--- src/rtl/weight_fetch_ctrl.sv ---
// Weight fetch read master: splits a fetch command into fixed-size AR bursts,
// captures the R beats into a FIFO and streams words to the weight buffer.
// A burst is only requested when the FIFO can absorb a full burst, because
// the slave cannot be back-pressured on the R channel.
module weight_fetch_ctrl #(
    parameter int DW          = 32,
    parameter int AW          = 32,
    parameter int BURST_CODE  = 3,
    parameter int BURST_BEATS = 9,
    parameter int FIFO_DEPTH  = 32,
    parameter int LEN_W       = 16
) (
    input  logic             clk,
    input  logic             rst_n,
    input  logic             cmd_valid,
    output logic             cmd_ready,
    input  logic [AW-1:0]    cmd_addr,
    input  logic [LEN_W-1:0] cmd_len,
    output logic [AW-1:0]    araddr,
    output logic             arvalid,
    output logic [3:0]       arburst,
    input  logic             arready,
    input  logic [DW-1:0]    rdata,
    input  logic             rvalid,
    input  logic             rlast,
    output logic             w_valid,
    input  logic             w_ready,
    output logic [DW-1:0]    w_data,
    output logic             w_last,
    output logic             busy,
    output logic             done
);
    localparam int PW = $clog2(FIFO_DEPTH);
    localparam int CW = PW + 1;

    typedef enum logic [1:0] {IDLE, ISSUE, WAIT_R, DRAIN} state_t;

    state_t           state_q, state_d;
    logic [AW-1:0]    cur_addr_q, cur_addr_d;
    logic [LEN_W-1:0] rem_req_q, rem_req_d;
    logic [LEN_W-1:0] rem_cap_q, rem_cap_d;
    logic             busy_q, busy_d;
    logic             done_q, done_d;
    logic             last_popped_q, last_popped_d;
    logic [PW-1:0]    wr_ptr_q, wr_ptr_d;
    logic [PW-1:0]    rd_ptr_q, rd_ptr_d;
    logic [CW-1:0]    count_q, count_d;
    logic [DW:0]      mem_q [FIFO_DEPTH];
    logic [DW:0]      push_word_d;

    logic             push, pop, can_issue, head_last;
    logic [LEN_W-1:0] req_step;

    // Request/handshake decode; arvalid must follow arready in the same cycle
    // to honour the first-AR latency, so it is decoded from registered state.
    always_comb begin
        can_issue   = (state_q == ISSUE) && arready &&
                      (count_q <= CW'(FIFO_DEPTH - BURST_BEATS));
        push        = busy_q && rvalid && (rem_cap_q != '0);
        pop         = (count_q != '0) && w_ready;
        head_last   = mem_q[rd_ptr_q][DW] && (count_q != '0);
        req_step    = (rem_req_q > LEN_W'(BURST_BEATS)) ? LEN_W'(BURST_BEATS) : rem_req_q;
        push_word_d = {(rem_cap_q == LEN_W'(1)), rdata};
        cmd_ready   = (state_q == IDLE);
        arvalid     = can_issue;
        araddr      = cur_addr_q;
        arburst     = 4'(BURST_CODE);
        w_valid     = (count_q != '0);
        w_data      = mem_q[rd_ptr_q][DW-1:0];
        w_last      = head_last;
        busy        = busy_q;
        done        = done_q;
    end

    // Next-state: command FSM, capture counter and FIFO pointers.
    always_comb begin
        state_d       = state_q;
        cur_addr_d    = cur_addr_q;
        rem_req_d     = rem_req_q;
        rem_cap_d     = rem_cap_q;
        busy_d        = busy_q;
        done_d        = 1'b0;
        last_popped_d = last_popped_q;
        wr_ptr_d      = wr_ptr_q + PW'(push);
        rd_ptr_d      = rd_ptr_q + PW'(pop);
        count_d       = count_q + CW'(push) - CW'(pop);

        if (push) rem_cap_d = rem_cap_q - LEN_W'(1);
        if (pop && head_last) last_popped_d = 1'b1;

        case (state_q)
            IDLE: begin
                if (cmd_valid) begin
                    cur_addr_d    = cmd_addr;
                    rem_req_d     = cmd_len;
                    rem_cap_d     = cmd_len;
                    last_popped_d = 1'b0;
                    if (cmd_len == '0) begin
                        done_d = 1'b1;
                    end else begin
                        state_d = ISSUE;
                        busy_d  = 1'b1;
                    end
                end
            end
            ISSUE: begin
                if (can_issue) begin
                    cur_addr_d = cur_addr_q + AW'(BURST_BEATS);
                    rem_req_d  = rem_req_q - req_step;
                    state_d    = WAIT_R;
                end
            end
            WAIT_R: begin
                // The final burst may be trimmed, so its last word can leave
                // before rlast; completion still waits for rlast so no stale
                // beat can land in the next command.
                if (rvalid && rlast) begin
                    if (rem_req_q != '0) begin
                        state_d = ISSUE;
                    end else if (last_popped_q || (pop && head_last)) begin
                        state_d = IDLE;
                        busy_d  = 1'b0;
                        done_d  = 1'b1;
                    end else begin
                        state_d = DRAIN;
                    end
                end
            end
            DRAIN: begin
                if (pop && head_last) begin
                    state_d = IDLE;
                    busy_d  = 1'b0;
                    done_d  = 1'b1;
                end
            end
            default: state_d = IDLE;
        endcase
    end

    // State and control registers with synchronous active-low reset.
    always_ff @(posedge clk) begin
        if (!rst_n) begin
            state_q       <= IDLE;
            cur_addr_q    <= '0;
            rem_req_q     <= '0;
            rem_cap_q     <= '0;
            busy_q        <= 1'b0;
            done_q        <= 1'b0;
            last_popped_q <= 1'b0;
            wr_ptr_q      <= '0;
            rd_ptr_q      <= '0;
            count_q       <= '0;
        end else begin
            state_q       <= state_d;
            cur_addr_q    <= cur_addr_d;
            rem_req_q     <= rem_req_d;
            rem_cap_q     <= rem_cap_d;
            busy_q        <= busy_d;
            done_q        <= done_d;
            last_popped_q <= last_popped_d;
            wr_ptr_q      <= wr_ptr_d;
            rd_ptr_q      <= rd_ptr_d;
            count_q       <= count_d;
        end
    end

    // FIFO storage; contents need no reset since count gates visibility.
    always_ff @(posedge clk) begin
        if (rst_n && push) mem_q[wr_ptr_q] <= push_word_d;
    end

    // Credit accounting must leave room for every captured beat.
    always_ff @(posedge clk) begin
        if (rst_n) assert (!(push && (count_q == CW'(FIFO_DEPTH))));
    end
endmodule

--- config.mk ---
export PLATFORM = ihp-sg13g2
export DESIGN_NAME = weight_fetch_ctrl
export DESIGN_NICKNAME = d
export VERILOG_FILES = /design/src/rtl/weight_fetch_ctrl.sv
export SDC_FILE = /design/constraint.sdc
export NUM_CORES = 1
export LEC_CHECK = 0
export ABC_AREA = 1
export BUFFER_PORTS_ARGS = -buffer_cell sg13g2_buf_2
export CAP_MARGIN = 20
export CORE_UTILIZATION = 55
export DETAILED_ROUTE_END_ITERATION = 10
export PLACE_DENSITY_LB_ADDON = 0.3
export RECOVER_POWER = 50
export SLEW_MARGIN = 15
export SYNTH_ARGS = -nofsm -noshare
export SYNTH_HDL_FRONTEND = slang
export SYNTH_SLANG_ARGS = --single-unit
--- constraint.sdc ---
create_clock -name clk -period 2 [get_ports clk]
set_input_delay 0.2 -clock clk [delete_from_list [all_inputs] [get_ports clk]]
set_output_delay 0.2 -clock clk [all_outputs]
set_load 0.01 [all_outputs]
==> impl_results.md, run 1 <==
- Status: complete, but fails checks
- Failing checks: max-fanout violations, negative setup slack
- Core area: between 0.15 and 0.2 mm2
- Tap cells: 0
- DP Area: 0.115 mm2
- CTS buffer count: around 190
- WHS Path Cells: 4
- Post-Syn Instances: around 6300
- DR vias/cell: between 6 and 7
- Reg area: between 0.05 and 0.06 mm2
- Library cells used by synthesis: 34
- Share of layout cells above drive strength 1: about 13%
- DRT antenna net count: 0
- Max VDD drop: 12700 uV
- Global-route wire length before repair: ~360 mm
- HP Class: input port to flip-flop
- Router iterations before antenna repair: 7
- IO Port Bufs: roughly 160
- Initial core utilization: between 50% and 60%
- Final Instance Area: about 0.13 mm2
- Synth area leaders: dfrbpq_1, o21ai_1, nand2_1
- Main synth FF type: dfrbpq_1
- Global route total overflow: 0
- Metal3 usage: 21.7%
- Arr. time, crit path: between 2000 and 3000 ps
- Die area: 0.213 mm2
- DR WL Metal4: 20.6 mm
- Row cnt: around 110
- Setup CP Type: flip-flop to flip-flop
- Syn. warnings: 1
- Biggest area consumer among synthesized cells: dfrbpq_1
- Sequential area share after synthesis: about 56%
- Worst Skew: between 15 and 20 ps
- Synth cell count leaders: o21ai_1, nand2_1, dfrbpq_1
- Worst setup EP type: flip-flop
- Most frequent cell after synthesis: o21ai_1
- CTS tree: done
- Setup slack, reg-to-reg: -310 ps
- Peak fanout along the critical path: 7
- DP HPWL: 176 mm
- Final hold violations: 0
- Tcrit/Tclk final: 115%
- R2r startpoint: araddr[1]
- Largest net degree at the start of global routing: 17
- Max H-tree Level: 5
- Clk slew on worst S/H paths: ~30 ps
- DR vias: 52700
- DRC viols: 0
- WHS Endpoint: araddr[17]
- Min Clock Period, post-route: 2310 ps
- All-Layer GR Usage: 14.3%
- Crit start category: flip-flop
- Root Driver: buf_16
- Final #Nets: approximately 8500
- Fin. max-slew vios: 0
- Worst R2R End: araddr[29]
- CP required: 2300 ps
- Slew @ Worst Pin: 612 ps
- # Max-Cap Violations: 0
- Multi-input gate area: between 0.03 and 0.04 mm2
- Clk buf depth: 4
- Initial antenna violation count: 0
- CTS Sinks: ~1100
- GRT Metal2 Usage: 35.7%
- Metal3 WL: ~100 mm
- Syn_area_per_cell: approximately 16 um2
- Fmax: about 0.43 GHz
- # IOs: between 150 and 200
- Routed WL per cell: ~30 um
- Setup WS post-layout: -307 ps
- Hold WS: about 88 ps
- N_diodes: 0
- Die Wd: 461 um
- P&R area growth vs syn: 32.4%
- WL Metal2: 126 mm
- Hold_sp: cmd_addr[17]
- Pins over their fanout limit: 1
- Slowest CP cell: dfrbpq_2
- Setup Viol. Count Final: 548
- Cells along the critical path: nand3_1 -> nand2_2 -> nand4_1 -> nor3_2 -> nand4_1 -> buf_1 -> nor3_2 -> nand4_1 -> nor3_2 -> nand4_1 -> buf_4 -> nor3_2 -> buf_8 -> nand3_1 -> nor2_2 -> o21ai_1 -> a21oi_2
- Post-Syn Area: ~0.10 mm2
- Metal4 global-route usage: 0.993%
- GR peak layer: Metal2
- Cell Pwr Density: 493 mW/mm2
- GPL Wtd Cong: a little over 0.5
- Fillers: roughly 7400
- Leakage: 4090 nW
- Flip-flop and latch count after synthesis: roughly 1100
- Initial drt markers: between 4000 and 5000
- RSZ-0062 raised after global routing: true
- Number of global-route vias before repair: around 50000
- Total wire length: about 250 mm
- Post-synth top area share: 55.9%
- Clock latency on the worst-skew pair: approximately 430 ps
- Peak per-stage delay on the critical path: between 150 and 200 ps
- Slew margin rel.: about three quarters
- Die H: 461 um
- Register-to-Register Path Depth: 17
- Pre-CTS setup slack: -223 ps
[report_power, final]
part	total, W	switching [W]	internal [W]
combinational	0.00987	0.00531	0.00457
clock	0.0225	0.00737	0.0151
sequential	0.0330	0.000539	0.0325
total	0.0653	0.0132	0.0521
[worst max-delay path: cells and delay by family (launching register included)]
family	cells	cell delay, ps
flip-flops	1	190
AND/OR/NAND/NOR	12	1490
buffers and inverters	3	340
AO/OA/AOI/OAI	2	160
[layout by cell type (no fill, tap or decap), drive strengths merged]
| cell type | count |
|---|---|
| a221oi | 24 |
| nand3b | 14 |
| nand3 | 228 |
| nor3 | 41 |
| tiehi | 1143 |
| nand4 | 8 |
| nand2b | 150 |
| nand2 | 1305 |
| a21o | 198 |
| and3 | 7 |
| a21oi | 576 |
| a22oi | 82 |
| xnor2 | 13 |
| nor2b | 11 |
| dlygate4sd3 | 39 |
| xor2 | 7 |
| o21ai | 1430 |
| or2 | 1 |
| buf | 1510 |
| nor2 | 74 |
| tielo | 2 |
| nor4 | 9 |
| and2 | 50 |
| mux2 | 32 |
| inv | 299 |
| dfrbpq | 1141 |
[timing repair]
| action | in CTS | in global routing |
|---|---|---|
| hold buffers | 34 | 5 |
| resized for setup | 607 | 268 |
| endpoints found under the hold margin | 59 | 5 |
| setup buffers | 60 | 73 |
| pin swaps | 156 | 169 |
| setup endpoints to repair | 51 | 374 |
[cell type report]
type	instances	share of cell area (%)
Timing Repair Buffer	1341	14.2
Inverter	299	1.29
Sequential cell	1141	42.2
Clock buffer	208	7.11
Tie cell	1145	6.27
Multi-Input combinational cell	4260	28.9
[metrics by stage]
step / utilization, % / setup TNS [ps] / total power (W) / std cells
floorplan: - / -452 / 0.0378 / 7478
CTS: 72.2 / -3780 / 0.0642 / 8335
detailed placement: 63.9 / -1810 / 0.0407 / 8039
global placement: 63.9 / -703 / 0.0405 / 8035
finish: 73.5 / -37280 / 0.0653 / 8394
global route: 73.5 / -155780 / 0.0670 / 8394
[logic make-up after synthesis]
| group | synth area share (%) |
|---|---|
| AOI/OAI and AO/OA | 22.0 |
| xor gates and xnor gates | 0.290 |
| buffers and inverters | 6.35 |
| DFF | 55.9 |
| muxes | 0.581 |
| other | 0.0145 |
| and+or+nand+nor | 14.9 |
[worst max-delay path by stage]
stage                     startpoint          to  slack, ps
after floorplan            araddr[0]  araddr[28]       -110
after global placement     araddr[0]  araddr[25]       -120
after detailed placement   araddr[2]  araddr[29]       -220
after CTS                  araddr[2]  araddr[29]       -240
after global routing       araddr[1]  araddr[28]       -470
final                      araddr[1]  araddr[29]       -310
[routing by layer]
layer / part of all wire (%) / vias up
Metal1: - / 25200
Metal3: 42 / 2741
Metal5: 0.13 / -
Metal2: 50 / 24800
Metal4: 8.2 / 31
[sequential cells by signal, summed over array words and instances, names as in the netlist]
name / count
rd_ptr_q: 5
last_popped_q: 1
wr_ptr_q: 5
state_q: 2
done: 1
rem_cap_q: 16
count_q: 6
araddr: 32
rem_req_q: 16
mem_q: 1056
busy: 1
Power figures use the tool's default switching activity.
==> inputs of run 2 (changes only) <==
BUFFER_PORTS_ARGS = not set   (was -buffer_cell sg13g2_buf_2)
DONT_BUFFER_PORTS = 1   (was not set)
==> impl_results.md, run 2 (synthesized netlist as in run 1, its figures left out) <==
- Clk buf depth: 4 (unchanged)
- # IOs: 161 (unchanged)
- Status: complete, but fails checks (unchanged)
- WP buf/inv: 4 (was 3)
- Core area: 0.180 mm2 (unchanged)
- Largest net degree at the start of global routing: 28 (was 17)
- Clk slew on worst S/H paths: 20 ps (was 30 ps)
- CTS buffer count: 192 (unchanged)
- NetSw: 0.0131 W (was 0.0132 W)
- Number of global-route vias before repair: 49400 (was 49500)
- Peak fanout along the critical path: 3 (was 7)
- Routed WL per cell: 30.2 um (was 30.0 um)
- DR vias/cell: 6.28 (about the same)
- Slew margin rel.: 82.8% (was 75.6%)
- Max H-tree Level: 5 (unchanged)
- Cell Pwr Density: 492 mW/mm2 (was 493 mW/mm2)
- Router iterations before antenna repair: 5 (was 7)
- CTS Sinks: 1141 (unchanged)
- Crit start category: flip-flop (unchanged)
- DRT antenna net count: 0 (unchanged)
- Row cnt: 112 (unchanged)
- Most frequent cells in the layout: o21ai_1, nand2_1, tiehi, dfrbpq_1, buf_1 (unchanged)
- Die Wd: 461 um (unchanged)
- CTS tree: done (unchanged)
- Slowest CP cell: dfrbpq_2 (unchanged)
- Clock latency on the worst-skew pair: 430 ps (about the same)
- Total wire length: 251 mm (about the same)
- Pre-CTS setup slack: -222 ps (was -223 ps)
- Leakage: 4140 nW (was 4090 nW)
- Max reg flops: 1056 (unchanged)
- Pins over their fanout limit: 1 (unchanged)
- Global-route wire length before repair: 367 mm (was 364 mm)
- Share of layout cells above drive strength 1: 12.5% (was 12.9%)
- Setup WS post-layout: -284 ps (was -307 ps)
- Max VDD drop: 18900 uV (was 12700 uV)
- Root Driver: buf_16 (unchanged)
- CP required: 2290 ps (was 2300 ps)
- Placed cells: 7902 (was 8039)
- Setup CP Type: flip-flop to flip-flop (unchanged)
- Internal: 0.0518 W (was 0.0521 W)
- Cells along the critical path: nand3_1 -> nand2_2 -> nand4_1 -> nor3_2 -> buf_1 -> nand4_1 -> nor3_2 -> nand4_1 -> buf_2 -> nor3_2 -> nand4_1 -> buf_4 -> nor3_2 -> buf_2 -> nand3_1 -> nand2_2 -> nand3_1 -> nand2_2 -> a21oi_2 (was nand3_1 -> nand2_2 -> nand4_1 -> nor3_2 -> nand4_1 -> buf_1 -> nor3_2 -> nand4_1 -> nor3_2 -> nand4_1 -> buf_4 -> nor3_2 -> buf_8 -> nand3_1 -> nor2_2 -> o21ai_1 -> a21oi_2)
- Switching part of the total: 20.1% (was 20.2%)
- Peak per-stage delay on the critical path: 180 ps (was 190 ps)
- Setup Viol. Count Final: 339 (was 548)
- Arr. time, crit path: 2570 ps (was 2600 ps)
- P&R area growth vs syn: 31.9% (was 32.4%)
- Fmax: 0.438 GHz (was 0.433 GHz)
- GPL Wtd Cong: 0.508 (was 0.506)
- # Max-Cap Violations: 0 (unchanged)
- Worst setup EP type: flip-flop (unchanged)
- Worst Skew: 19.1 ps (was 18.8 ps)
- Initial drt markers: 4166 (was 4259)
- Logic pwr share: 14.5% (was 15.1%)
- HP Class: input port to flip-flop (unchanged)
- Post-route setup TNS: -15130 ps (was -37280 ps)
- Die area: 0.213 mm2 (unchanged)
- Non-Filler Instances: 8312 (was 8394)
- Global route total overflow: 0 (unchanged)
- Min Clock Period, post-route: 2280 ps (was 2310 ps)
- Final hold violations: 0 (unchanged)
- Tap cells: 0 (unchanged)
- Final #Nets: 8384 (was 8467)
- Most flops, register: mem_q (unchanged)
- Initial core utilization: 55.5% (unchanged)
- All-Layer GR Usage: 14.4% (was 14.3%)
- Register share of total power: 51.0% (was 50.5%)
- Fin. max-slew vios: 0 (unchanged)
- Fillers: 7301 (was 7413)
- Slew @ Worst Pin: 432 ps (was 612 ps)
- Die H: 461 um (unchanged)
- Clock power share: 34.5% (was 34.4%)
- Failing checks: max-fanout violations, negative setup slack (unchanged)
- DP HPWL: 175 mm (was 176 mm)
- RSZ-0062 raised after global routing: true (unchanged)
- DR vias: 52200 (was 52700)
- Initial antenna violation count: 1 (was 0)
- Tcrit/Tclk final: 114% (was 115%)
- DRC viols: 0 (unchanged)
- Delay-heaviest family, CP: simple AND/OR/NAND/NOR gates (unchanged)
- Most common cell after layout, fill and taps aside: o21ai_1 (unchanged)
- IO Port Bufs: 0 (was 156)
-- run 2: changes by cell type in the layout (fill, tap and decap cells not counted), sizes merged --
cell	previous run	this run
buf	1510	1380
dlygate4sd3	39	86
antennanp	0	1
-- run 2: area by class of cell --
| cell class | instances | area (um2) | share of cell area [%] |
|---|---|---|---|
| Multi-Input combinational cell | 4260 | 38400 | 29.1 |
| Antenna cell | 1 | 5.44 | 0.00413 |
| Sequential cell | 1141 | 55900 | 42.4 |
| Tie cell | 1145 | 8310 | 6.30 |
| Inverter | 299 | 1660 | 1.26 |
| Timing Repair Buffer | 1258 | 18200 | 13.8 |
| Clock buffer | 208 | 9410 | 7.14 |
-- run 2: path summary, 6_finish.rpt --
path                      from       endpoint  slack [ps]  cells past startpoint
setup / recovery     araddr[1]     araddr[30]        -280                     19
setup reg to reg     araddr[1]     araddr[30]        -280                     19
hold / removal       rdata[22]  mem_q[23][22]          90                      2
hold reg to reg   mem_q[4][12]   mem_q[4][12]         290                      2
-- run 2: what timing repair did --
action | in CTS | in global routing
setup endpoints to repair | 48 | 741
setup buffers | 99 | 56
resized for setup | 564 | 409
pin swaps | 133 | 192
hold buffers | 86 | 0
endpoints found under the hold margin | 149 | 0
-- run 2: power groups by stage --
stage / combinational (W) / sequential, W / clock [W]
6_report: 0.00940 / 0.0331 / 0.0224
5_1_grt: 0.0102 / 0.0331 / 0.0232
4_1_cts: 0.00842 / 0.0330 / 0.0223
3_5_place_dp: 0.00730 / 0.0333 / 0
3_3_place_gp: 0.00715 / 0.0332 / 0
2_1_floorplan: 0.00474 / 0.0330 / 0
-- run 2: per-layer routing --
layer	wire, um	share of wire (%)	GRT usage (%)
Metal4	20300	8.1	1.01
Metal2	125000	50	36.0
Metal3	105000	42	22.1
Metal5	272	0.11	0
-- run 2: metrics by stage --
stage                     area [um2]  power (W)  hold WS [ps]  utilization [%]
after global placement        114000     0.0404           275             63.0
after global routing          132000     0.0665          12.6             73.2
after floorplan               108000     0.0378           266                -
after detailed placement      114000     0.0406           279             63.0
after CTS                     129000     0.0638          4.93             71.6
final                         132000     0.0649          89.1             73.2
